==> src/rtl/img_arb_pkg.sv <==
// img_arb_pkg: shared state, mem_op and requester encodings for img_mem_arbiter.
package img_arb_pkg;
  typedef enum logic [1:0] {IDLE, ISSUE, BUSY, RELEASE} arb_state_t;
  typedef enum logic [1:0] {REQ_NONE, REQ_CAP, REQ_RD, REQ_ER} req_id_t;
  localparam logic [1:0] OP_NONE = 2'b00;
  localparam logic [1:0] OP_WR   = 2'b01;
  localparam logic [1:0] OP_RD   = 2'b10;
  localparam logic [1:0] OP_ER   = 2'b11;
  function automatic logic [1:0] op_of(req_id_t id);
    return id == REQ_CAP ? OP_WR : id == REQ_RD ? OP_RD : id == REQ_ER ? OP_ER : OP_NONE;
  endfunction
endpackage

==> src/rtl/img_arb_watchdog.sv <==
// img_arb_watchdog: BUSY-cycle counter that flags expiry on the cycle it reaches LIMIT.
module img_arb_watchdog #(
  parameter logic [23:0] LIMIT = 24'd10_000_000
) (
  input  logic sysClk,
  input  logic rst,
  input  logic clr,
  input  logic en,
  output logic expire
);
  logic [23:0] cnt;
  always_ff @(posedge sysClk or posedge rst)
    if (rst) cnt <= '0;
    else if (clr) cnt <= '0;
    else if (en) cnt <= cnt + 24'd1;
  assign expire = en && cnt == LIMIT - 24'd1;
endmodule

==> src/rtl/img_mem_arbiter.sv <==
// img_mem_arbiter: sequences capture/readout/erase over one memory port; watchdog under IMG_ARB_WATCHDOG_EN.
module img_mem_arbiter
  import img_arb_pkg::*;
#(
  parameter int          IDX_W          = 12,
  parameter logic [23:0] TIMEOUT_CYCLES = 24'd10_000_000
) (
  input  logic             sysClk,
  input  logic             rst,
  input  logic             cap_req,
  output logic             cap_gnt,
  output logic             cap_done,
  input  logic             rd_req,
  input  logic [IDX_W-1:0] rd_idx,
  input  logic             rd_abort,
  output logic             rd_gnt,
  output logic             rd_done,
  input  logic             er_req,
  input  logic [IDX_W-1:0] er_idx,
  output logic             er_gnt,
  output logic             er_done,
  output logic [1:0]       mem_op,
  output logic [IDX_W-1:0] mem_idx,
  output logic             mem_start,
  output logic             mem_stop,
  input  logic             mem_done,
  output logic             timeout
);
  arb_state_t state, state_n;
  req_id_t win, win_n, pick, last;
  logic cand_cap, cand_rd, cand_er, gnt_n, expire;
  logic [IDX_W-1:0] idx_n;
  always_comb begin
    cand_cap = cap_req && !(last == REQ_CAP && (er_req || rd_req));
    cand_er  = er_req && !(last == REQ_ER && (cap_req || rd_req));
    cand_rd  = rd_req && !(last == REQ_RD && (cap_req || er_req));
    pick     = cand_cap ? REQ_CAP : cand_er ? REQ_ER : cand_rd ? REQ_RD : REQ_NONE;
    win_n    = state == IDLE ? pick : win;
    state_n  = state;
    case (state)
      IDLE:    state_n = pick == REQ_NONE ? IDLE : ISSUE;
      ISSUE:   state_n = BUSY;
      BUSY:    state_n = (mem_done || expire) ? RELEASE : BUSY;
      default: state_n = IDLE;
    endcase
    gnt_n = state_n == ISSUE || state_n == BUSY;
    idx_n = state != IDLE ? mem_idx : pick == REQ_RD ? rd_idx : pick == REQ_ER ? er_idx : '0;
  end
  always_ff @(posedge sysClk or posedge rst)
    if (rst) begin
      state     <= IDLE;
      win       <= REQ_NONE;
      last      <= REQ_NONE;
      mem_idx   <= '0;
      mem_op    <= OP_NONE;
      mem_start <= 1'b0;
      mem_stop  <= 1'b0;
      cap_gnt   <= 1'b0;
      rd_gnt    <= 1'b0;
      er_gnt    <= 1'b0;
      cap_done  <= 1'b0;
      rd_done   <= 1'b0;
      er_done   <= 1'b0;
    end else begin
      state     <= state_n;
      win       <= win_n;
      last      <= state == RELEASE ? win : last;
      mem_idx   <= idx_n;
      mem_op    <= gnt_n ? op_of(win_n) : OP_NONE;
      mem_start <= state_n == ISSUE;
      mem_stop  <= rd_abort && win == REQ_RD && (state == ISSUE || state == BUSY);
      cap_gnt   <= gnt_n && win_n == REQ_CAP;
      rd_gnt    <= gnt_n && win_n == REQ_RD;
      er_gnt    <= gnt_n && win_n == REQ_ER;
      cap_done  <= state_n == RELEASE && win == REQ_CAP;
      rd_done   <= state_n == RELEASE && win == REQ_RD;
      er_done   <= state_n == RELEASE && win == REQ_ER;
    end
`ifdef IMG_ARB_WATCHDOG_EN
  img_arb_watchdog #(.LIMIT(TIMEOUT_CYCLES)) u_wdog (
    .sysClk(sysClk),
    .rst(rst),
    .clr(state == ISSUE),
    .en(state == BUSY),
    .expire(expire)
  );
  // a mem_done landing on the expiry cycle counts as a normal completion
  always_ff @(posedge sysClk or posedge rst)
    if (rst) timeout <= 1'b0;
    else timeout <= state == BUSY && expire && !mem_done;
`else
  logic unused_timeout_cycles;
  assign unused_timeout_cycles = ^TIMEOUT_CYCLES;
  assign expire  = 1'b0;
  assign timeout = 1'b0;
`endif
endmodule

==> config.mk <==
export PLATFORM = ihp-sg13g2
export DESIGN_NAME = img_mem_arbiter
export DESIGN_NICKNAME = d
export VERILOG_FILES = /design/src/rtl/img_arb_pkg.sv /design/src/rtl/img_arb_watchdog.sv /design/src/rtl/img_mem_arbiter.sv
export SDC_FILE = /design/constraint.sdc
export NUM_CORES = 1
export LEC_CHECK = 0
export BUFFER_PORTS_ARGS = -buffer_cell sg13g2_buf_2
export CAP_MARGIN = 10
export CORE_UTILIZATION = 50
export CTS_BUF_LIST = sg13g2_buf_2
export DETAILED_ROUTE_END_ITERATION = 6
export HOLD_SLACK_MARGIN = 0.15
export PLACE_DENSITY = 0.91
export REMOVE_ABC_BUFFERS = 1
export SLEW_MARGIN = 30
export SYNTH_ARGS = -nofsm -noshare
export SYNTH_HDL_FRONTEND = slang
export SYNTH_SLANG_ARGS = --single-unit
==> constraint.sdc <==
create_clock -name sysClk -period 1 [get_ports sysClk]
set_input_delay 0.05 -clock sysClk [delete_from_list [all_inputs] [get_ports sysClk]]
set_output_delay 0.05 -clock sysClk [all_outputs]
set_load 0.02 [all_outputs]
-- Word level (Yosys, flattened, before mapping)
Index checks and enable logic that the tools add are counted.
- register bits: 28
- bits of input ports: 31
- multiplexer cells: 13
- reduce and logical (&&, ||, !) cells: 25
- equality and inequality tests: 17
- operator list (kind ; number):
    equality test 2 bit (second input constant) ; 12
    two-way mux 12 bit ; 2
    two-way mux 2 bit ; 8
    logical AND 1 bit ; 14
    equality test 2 x 1 -> 1 bit (second input constant) ; 5
    case mux 2 bit (3 select lines) ; 1
    logical OR 1 bit ; 5
    logical NOT 2 bit ; 2
    logical NOT 1 bit ; 3
    two-way mux 1 bit ; 2
    nonzero test 2 bit ; 1

-- Logic depth before layout (Yosys ltp)
Gate-level depths: netlist (run 1).
- word-level depth: 13
- depth in mapped cells: 5
- gate-level depth less buffers: 4

-- Worst setup path after synthesis (run 1)
OpenSTA, ideal clock, no wires.
- kind: reg2reg
- start: register last[1]
- end: register mem_idx[0]
- data required time: 0.873 ns
- data arrival time: 0.697 ns
- slack: 0.175 ns
- setup time: 0.127 ns
- buffers on the path: 1
- stages on the path, launching flop included: 6
- path through: dfrbpq_1 nand2b_1 nand4_1 and2_2 buf_8 o21ai_1
- word-level cells in the longest chain between the ends: 10
- ends and longest elaborated chain (element ; RTL line ; text):
    start, declared ; img_mem_arbiter.sv:30 ; req_id_t win, win_n, pick, last;
    start signal, assigned ; img_mem_arbiter.sv:67 ; last <= state == RELEASE ? win : last;
    equality test 2 bit ; img_mem_arbiter.sv:36 ; cand_rd = rd_req && !(last == REQ_RD && (cap_req || er_req));
    logical AND 1 bit ; img_mem_arbiter.sv:36 ;
    logical NOT 1 bit ; img_mem_arbiter.sv:36 ;
    logical AND 1 bit ; img_mem_arbiter.sv:36 ;
    two-way mux 2 bit (2 in a row) ; img_mem_arbiter.sv:37 ; pick = cand_cap ? REQ_CAP : cand_er ? REQ_ER : cand_rd ? REQ_RD : REQ_NONE;
    two-way mux 2 bit (*) ; img_mem_arbiter.sv:37 ;
    equality test 2 bit ; img_mem_arbiter.sv:47 ; idx_n = state != IDLE ? mem_idx : pick == REQ_RD ? rd_idx : pick == REQ_ER ? er_idx : '0;
    two-way mux 12 bit ; img_mem_arbiter.sv:47 ;
    two-way mux 12 bit (*) ; img_mem_arbiter.sv:47 ;
    end signal, assigned ; img_mem_arbiter.sv:68 ; mem_idx <= idx_n;
    end, declared ; img_mem_arbiter.sv:23 ; output logic [IDX_W-1:0] mem_idx,
Mark *: on every way between the ends. The rest lies on a longest branch, timed or not.
A chain may end at the register's enable or synchronous reset.

-- Worst setup path in the final report (run 1)
- start: input er_req
- end: register mem_idx[1]
- word-level cells in the longest chain between the ends: 10
- ends and longest elaborated chain (element ; RTL line ; text):
    start, declared ; img_mem_arbiter.sv:18 ; input logic er_req,
    logical OR 1 bit ; img_mem_arbiter.sv:36 ;
    logical AND 1 bit ; img_mem_arbiter.sv:36 ;
    logical NOT 1 bit ; img_mem_arbiter.sv:36 ;
    logical AND 1 bit ; img_mem_arbiter.sv:36 ;
    two-way mux 2 bit (2 in a row) ; img_mem_arbiter.sv:37 ;
    two-way mux 2 bit (*) ; img_mem_arbiter.sv:37 ;
    equality test 2 bit ; img_mem_arbiter.sv:47 ;
    two-way mux 12 bit ; img_mem_arbiter.sv:47 ;
    two-way mux 12 bit (*) ; img_mem_arbiter.sv:47 ;
Marks and branches as above.

==> flow_metrics.tcl, run 1 <==
set metrics [dict create \
    grt_pass1_wl_mm 8.70 \
    grt.total_usage_pct 7.60 \
    drt_iter0_markers 112 \
    crit_buf_inv 2 \
    synthDistinctLibCells 24 \
    ys_ff_latch 28 \
    cts_buffer_depth 2 \
    syn_to_final_growth_pct 46.8 \
    synth_top_area_cell "dfrbpq_1" \
    gp_congestion 0.561 \
    irDropWorstVdd_mv 7.28 \
    htreeDepth 2 \
    critical_path_required_ns 1.08 \
    tritoncts "done" \
    slew_headroom_pct 92.7 \
    port_buffers 52 \
    max_cap_violations 0 \
    regToRegEndpoint "mem_idx[11]$_DFFE_PP0N_" \
    reg2regPathDepth 5 \
    critPathMaxFanout 8 \
    numPlacedInstances 188 \
    wirelength_mm 5.64 \
    holdCritPathClass "in -> async" \
    skew_ns 0.00792 \
    critPathKind "in -> reg" \
    syn-cell-area_um2 2290 \
    layout_worst_path_cycle_share_pct 94.5 \
    end_kind "flop" \
    fp.dieH_um 103 \
    synth-warning-count 1 \
    outcome "complete, no violations" \
    min_period_ns 0.945 \
    use_metal3_pct 11.2 \
    placementRows 17 \
    ys.flop_type "dfrbpq_1" \
    synth.most_common_cell "dfrbpq_1" \
    regToRegStartpoint "last[0]$_DFFE_PP0P_" \
    rsz0062_at_grt "yes" \
    detail_route.first_pass.iterations 4 \
    setup_viol 0 \
    grt_pass1_vias 1307 \
    metal4_usage_pct 0.278 \
    core-area_um2 4320 \
    dieArea_um2 10600 \
    die_x_um 103 \
    drv_fanout 0 \
    wire_per_inst_um 25.0 \
    via_per_inst 5.85 \
    p_per_area_nw_per_um2 1240 \
    insertion_delay_ns 0.21 \
    cp-start-kind "input port" \
    tap_cells 0 \
    timing.fmax_mhz 1060 \
    critPathTopFamily "buffers and inverters" \
    clock-sinks 28 \
    antenna_left 0 \
    num_antenna_cells 0 \
    ys_seq_area_share_pct 59.8 \
    yosys-top-cells-count "28 x dfrbpq_1, 18 x nand2_1, 15 x o21ai_1" \
    max_stage_delay_ns 0.41 \
    drive_gt1_share_pct 30.2 \
    finalMaxSlewViolations 0 \
    top_usage_layer "Metal2" \
    overflow 0 \
    p_leak_nw 93.0 \
    io_pins 54 \
    post-dp-hpwl_mm 3.92 \
    hold_viol 0 \
    drc 0 \
    crit_chain "dlygate4sd3_1, nand2b_2, nand4_1, and2_2, buf_8, o21ai_1" \
    layout.cells.non_filler 225 \
    arrival_ns 1.03 \
    path_clk_slew_ns 0.08 \
    grt_max_degree 9 \
    antenna_found_initial 0 \
    cts_root_buf "buf_2" \
    vias 1317 \
    initial_utilization_pct 53.1 \
    synth.area.top_cells "dfrbpq_1 60%, a22oi_1 6.2%, o21ai_1 5.9%" \
    r2r_setup_slack_ns 0.06 \
    worst_slew_pin_slew_ns 0.183 \
    post_synth_inst_count 129 \
    metal2_usage_pct 20.2 \
    synth_top_area_share_pct 59.8 \
    cts-buffers-inserted 5 \
    fin_setup_tns_ns 0 \
    slowest_stage "dlygate4sd3_1" \
    finalNetCount 258 \
    syn_avg_cell_area_um2 17.8 \
]
-- cell usage in the layout (no fill, tap or decap), drive strengths merged --
cell	count
a21oi	2
nor2b	2
buf	74
nor2	8
and4	1
o21ai	15
nand2	18
tielo	1
dfrbpq	28
nor4	1
a22oi	13
dlygate4sd3	29
inv	7
or3	1
a221oi	2
and2	13
a21o	4
nand4	1
nand2b	4
or2	1
-- how the worst max path moves through the flow --
stage                        startpoint                     end  depth (start not counted)  slack, ns
detailed placement   state[1]$_DFF_PP0_        er_gnt$_DFF_PP0_                          4       0.06
floorplan            state[1]$_DFF_PP0_        er_gnt$_DFF_PP0_                          4       0.10
global placement     state[1]$_DFF_PP0_        er_gnt$_DFF_PP0_                          4       0.09
CTS                             cap_req  mem_idx[9]$_DFFE_PP0N_                          7      0.006
global route        last[1]$_DFFE_PP0P_  mem_idx[1]$_DFFE_PP0N_                          5      -0.04
finish                           er_req  mem_idx[1]$_DFFE_PP0N_                          6       0.05
-- stage by stage --
step	power, W	util, %	hold WS, ns	cell area, µm²	setup WS (ns)
2_1_floorplan	0.00316	-	0.153	2220	0.102
5_1_grt	0.00440	78.0	0.182	3370	-0.0411
6_report	0.00418	78.0	0.175	3370	0.0545
3_5_place_dp	0.00373	64.7	0.229	2790	0.0571
3_3_place_gp	0.00368	64.7	0.222	2790	0.0871
4_1_cts	0.00408	76.7	0.165	3310	0.00586
-- layout make-up --
type,instances,area [µm²]
sequential,28,1380
timing repair buffer,98,1090
fill,155,951
multi-input combinational,86,811
clock buffer,5,45.4
inverter,7,38.1
tie,1,7.26
-- registers in the layout, summed over array words and instances (netlist names) --
name / flops
mem_idx: 12
last: 2
mem_op: 2
state: 2
win: 2
cap_done: 1
cap_gnt: 1
er_done: 1
er_gnt: 1
mem_start: 1
mem_stop: 1
rd_done: 1
rd_gnt: 1
-- power breakdown --
part | switching, W | internal (W)
clock network | 0.000208 | 0.000101
registers | 0.000186 | 0.00217
logic | 0.000841 | 0.000671
total | 0.00124 | 0.00294
-- kinds of logic after synthesis --
logic type             Yosys count  share of synthesized area [%]
AOI/OAI and AO/OA               36                           16.4
buffers and inverters           14                           4.99
DFF                             28                           59.8
other                            1                          0.317
and+or+nand+nor                 50                           18.5
-- repair_timing --
action,4_1_cts,5_1_grt
endpoints found under the hold margin,20,0
setup endpoints to repair,0,15
resized for setup,0,10
setup buffers,0,4
hold buffers,29,0
-- routing by layer --
| metal | up-vias | wire length, µm |
|---|---|---|
| Metal1 | 653 | - |
| Metal2 | 593 | 2810 |
| Metal3 | 71 | 2410 |
| Metal4 | 0 | 410 |
| Metal5 | - | 0 |
(Power assumes the default switching activity.)
==> run 2: changes to the inputs <==
Settings changed: CELL_PAD_IN_SITES_DETAIL_PLACEMENT from default to 1, CELL_PAD_IN_SITES_GLOBAL_PLACEMENT from default to 1, CORE_UTILIZATION 50 to 39, RECOVER_POWER from default to 100.
==> flow_metrics.tcl, run 2 (synthesis gave the netlist of run 1 again) <==
set metrics [dict create \
    tap_cells 0 \
    insertion_delay_ns 0.21 \
    die_x_um 112 \
    r2r_setup_slack_ns 0.06 \
    syn_to_final_growth_pct 45.6 \
    wl_metal4_um 373 \
    top_layer_used "Metal4" \
    cts_buffer_depth 2 \
    max_cap_violations 0 \
    grt_pass1_vias 1386 \
    drc 0 \
    io_pins 54 \
    drv_fanout 0 \
    placed_area_um2 2830 \
    dieArea_um2 12500 \
    wl_metal2_mm 3.67 \
    cp-start-kind "input port" \
    outcome "complete, no violations" \
    slew_headroom_pct 91.3 \
    wirelength_mm 6.61 \
    setup_viol 0 \
    tritoncts "done" \
    p_leak_nw 133 \
    layout_worst_path_cycle_share_pct 97.6 \
    grt_max_degree 9 \
    vias 1353 \
    gp_congestion 0.529 \
    num_antenna_cells 0 \
    regMostFlops "mem_idx" \
    cts-buffers-inserted 5 \
    cts_root_buf "buf_2" \
    finalNetCount 260 \
    grt.total_usage_pct 7.54 \
    finalMaxSlewViolations 0 \
    irDropWorstVdd_mv 15.8 \
    reg2regPathDepth 4 \
    hold_viol 0 \
    finalInstanceArea_um2 3340 \
    antenna_found_initial 0 \
    grt_pass1_wl_mm 10.2 \
    fin_setup_tns_ns 0 \
    clock-sinks 28 \
    regToRegStartpoint "state[1]$_DFF_PP0_" \
    port_buffers 52 \
    final_common_cell "buf_2" \
    post-dp-hpwl_mm 4.39 \
    arrival_ns 1.05 \
    overflow 0 \
    whs_ns 0.176 \
    via_per_inst 5.96 \
    min_period_ns 0.976 \
    critical_path_required_ns 1.08 \
    skew_ns 0.0160 \
    holdCritPathClass "in -> async" \
    wl_metal3_mm 2.57 \
    path_clk_slew_ns 0.08 \
    timing.fmax_mhz 1020 \
    htreeDepth 2 \
    worst_slew_pin_slew_ns 0.219 \
    antenna_left 0 \
    regToRegEndpoint "er_gnt$_DFF_PP0_" \
    drive_gt1_share_pct 20.7 \
    largest_register_ffs 12 \
    fp.dieH_um 112 \
    wire_per_inst_um 29.1 \
    initial_utilization_pct 41.8 \
    end_kind "flop" \
    final_cell_mix "39 x buf_2, 36 x buf_1, 28 x dlygate4sd3_1" \
    critPathKind "in -> reg" \
    detail_route.first_pass.iterations 4 \
    core-area_um2 5480 \
    drt_iter0_markers 124 \
    p_per_area_nw_per_um2 1270 \
    placementRows 19 \
    critPathMaxFanout 4 \
]
[run 2: cell types whose count changed in the layout (fill, tap and decap cells not counted), sizes merged]
cell         previous run  this run
dlygate4sd3            29        28
buf                    74        77
[run 2: where the power goes]
group | switching, W | internal [W]
Sequential | 0.000191 | 0.00217
Combinational | 0.000915 | 0.000632
Clock | 0.000229 | 0.000101
[run 2: worst max path at each step]
| stage | cells past startpoint | to | slack, ns | from |
|---|---|---|---|---|
| 3_3_place_gp | 5 | mem_idx[7]$_DFFE_PP0N_ | 0.06 | last[1]$_DFFE_PP0P_ |
| 3_5_place_dp | 5 | mem_idx[8]$_DFFE_PP0N_ | 0.01 | last[1]$_DFFE_PP0P_ |
| 6_report | 6 | er_gnt$_DFF_PP0_ | 0.02 | rd_req |
| 5_1_grt | 6 | er_gnt$_DFF_PP0_ | -0.004 | rd_req |
| 4_1_cts | 5 | mem_idx[4]$_DFFE_PP0N_ | 0.02 | state[1]$_DFF_PP0_ |
| 2_1_floorplan | 4 | er_gnt$_DFF_PP0_ | 0.10 | state[1]$_DFF_PP0_ |
[run 2: area by class of cell]
class / instances / area (µm²)
clock buffers: 5 / 45.4
fillers: 371 / 2140
inverters: 7 / 38.1
multi-input cells: 86 / 806
flip-flops and latches: 28 / 1380
tie cells: 1 / 7.26
repair buffers: 100 / 1070
[run 2: worst max-delay path: stages]
cell	delay (ns)
buf_2	0.07
dlygate4sd3_1	0.40
inv_1	0.06
a221oi_1	0.22
a21o_1	0.15
nor2b_1	0.11
[run 2: per-layer routing]
layer   vias to the layer above  GRT usage [%]
Metal3                       55           10.2
Metal5                        -              0
Metal1                      660              -
Metal2                      638           20.7
Metal4                        0          0.771
[run 2: what timing repair did]
item	CTS	global route
cloned	0	0
gates resized for setup	1	8
pin swaps	0	3
endpoints found under the setup margin	6	15
hold buffers	28	0
hold endpoints to repair	19	0
setup buffers	0	3
[run 2: stage by stage]
stage	instances	total power [W]	utilization [%]	setup slack [ns]
6_report	227	0.00423	60.9	0.0242
5_1_grt	227	0.00446	60.9	-0.00365
4_1_cts	224	0.00418	60.9	0.0232
3_5_place_dp	191	0.00381	51.7	0.0117
3_3_place_gp	191	0.00373	51.7	0.0620
2_1_floorplan	122	0.00316	-	0.102
==> run 3: changes to the inputs <==
Settings changed: RECOVER_POWER 100 to default, REMOVE_ABC_BUFFERS 1 to default.
==> flow_metrics.tcl, run 3 (synthesis gave the netlist of run 1 again) <==
set metrics [dict create \
    regMostFlops "mem_idx" \
    arrival_ns 1.05 \
    die_x_um 112 \
    drc 0 \
    wirelength_mm 6.15 \
    p_int_w 0.00303 \
    antenna_found_initial 0 \
    timing.fmax_mhz 1040 \
    vias 1321 \
    core-area_um2 5480 \
    max_cap_violations 0 \
    min_period_ns 0.964 \
    fp.dieH_um 112 \
    syn_to_final_growth_pct 50.6 \
    grt_pass1_wl_mm 9.37 \
    critical_path_required_ns 1.08 \
    worst_slew_pin_slew_ns 0.199 \
    pwr-share-clk_pct 7.1 \
    drt_iter0_markers 106 \
    detail_route.first_pass.iterations 4 \
    layout_worst_path_cycle_share_pct 96.4 \
    post-dp-hpwl_mm 4.38 \
    pre_cts_ws_ns 0.0315 \
    initial_utilization_pct 41.8 \
    port_buffers 52 \
    power_w 0.00435 \
    wire_per_inst_um 26.5 \
    combPwrFrac_pct 38.5 \
    p_leak_nw 128 \
    num_antenna_cells 0 \
    critPathKind "in -> reg" \
    grt_pass1_vias 1353 \
    setup_viol 0 \
    critPathMaxFanout 8 \
    drv_fanout 0 \
    insertion_delay_ns 0.21 \
    setup_slack_ns 0.0357 \
    path_clk_slew_ns 0.08 \
    slew_headroom_pct 92.1 \
    cp-start-kind "input port" \
    finalMaxSlewViolations 0 \
    outcome "complete, no violations" \
    tritoncts "done" \
    final_common_cell "buf_2" \
    reg2regPathDepth 6 \
    cts-buffers-inserted 5 \
    regToRegEndpoint "mem_idx[3]$_DFFE_PP0N_" \
    htreeDepth 2 \
    antenna_left 0 \
    irDropWorstVdd_mv 12.8 \
    regToRegStartpoint "state[1]$_DFF_PP0_" \
    finalNetCount 265 \
    syn_nets 160 \
    finalInstanceArea_um2 3450 \
    cts_root_buf "buf_2" \
    hold_viol 0 \
    p_sw_w 0.00131 \
    holdCritPathClass "in -> async" \
    dieArea_um2 12500 \
    grt_max_degree 9 \
    gp_congestion 0.561 \
    placed_area_um2 2840 \
    p_per_area_nw_per_um2 1260 \
    placementRows 19 \
    seq_power_share_pct 54.4 \
    largest_register_ffs 12 \
    clock-sinks 28 \
    whs_ns 0.189 \
    r2r_setup_slack_ns 0.06 \
    skew_ns 0.0113 \
    drive_gt1_share_pct 31.9 \
    grt.total_usage_pct 6.91 \
    overflow 0 \
    cts_buffer_depth 2 \
    io_pins 54 \
    final_cell_mix "61 x buf_2, 29 x dlygate4sd3_1, 24 x dfrbpq_1" \
    switching_share_pct 30.2 \
    via_per_inst 5.69 \
    end_kind "flop" \
    tap_cells 0 \
]
## run 3: changes by cell type in the layout (fill, tap and decap cells not counted), sizes merged
cell / change
dlygate4sd3: +1
buf: +4
## run 3: metal layers
metal / GRT usage, % / vias up / wire length (µm) / share of wire [%]
Metal1: - / 666 / - / -
Metal2: 18.9 / 614 / 3540 / 58
Metal3: 9.63 / 37 / 2420 / 39
Metal4: 0.347 / 4 / 184 / 3.0
Metal5: 0 / - / 10 / 0.16
## run 3: worst max-delay path, stage by stage
cell and delay (ns):
dlygate4sd3_1 0.36, buf_2 0.09, nand2b_1 0.04, nand4_1 0.15, and2_2 0.17, buf_8 0.10
o21ai_1 0.09
## run 3: metrics by stage
step / instances / util [%] / TNS, ns
global placement: 189 / 51.7 / 0
detailed placement: 189 / 51.7 / 0
finish: 232 / 63.0 / 0
floorplan: 129 / - / 0
CTS: 223 / 61.2 / 0
global route: 232 / 63.0 / -0.0306
## run 3: how the worst max path moves through the flow
stage	to	from	slack, ns	cells past startpoint
6_report	mem_idx[4]$_DFFE_PP0N_	er_req	0.04	7
5_1_grt	mem_idx[10]$_DFFE_PP0N_	state[1]$_DFF_PP0_	-0.01	5
4_1_cts	er_gnt$_DFF_PP0_	state[1]$_DFF_PP0_	0.003	4
3_5_place_dp	er_gnt$_DFF_PP0_	state[1]$_DFF_PP0_	0.03	4
3_3_place_gp	er_gnt$_DFF_PP0_	state[1]$_DFF_PP0_	0.06	4
2_1_floorplan	mem_idx[0]$_DFFE_PP0N_	last[1]$_DFFE_PP0P_	0.18	5
## run 3: final cells by class
class / instances / area (µm²)
Timing Repair Buffer: 105 / 1170
Tie cell: 1 / 7.26
Inverter: 7 / 38.1
Sequential cell: 28 / 1380
Clock buffer: 5 / 45.4
Multi-Input combinational cell: 86 / 816
Fill cell: 361 / 2030
## run 3: what timing repair did
| item | in CTS | in global routing |
|---|---|---|
| endpoints found under the hold margin | 20 | 0 |
| setup buffers | 0 | 9 |
| pin swaps | 0 | 8 |
| hold buffers | 29 | 0 |
| endpoints found under the setup margin | 2 | 13 |
| resized for setup | 1 | 8 |
## run 3: power groups by stage
stage,clock network [W],registers (W),logic [W]
floorplan,0,0.00253,0.000704
global placement,0,0.00236,0.00140
detailed placement,0,0.00238,0.00146
CTS,0.000323,0.00235,0.00154
global route,0.000367,0.00240,0.00183
finish,0.000310,0.00236,0.00167
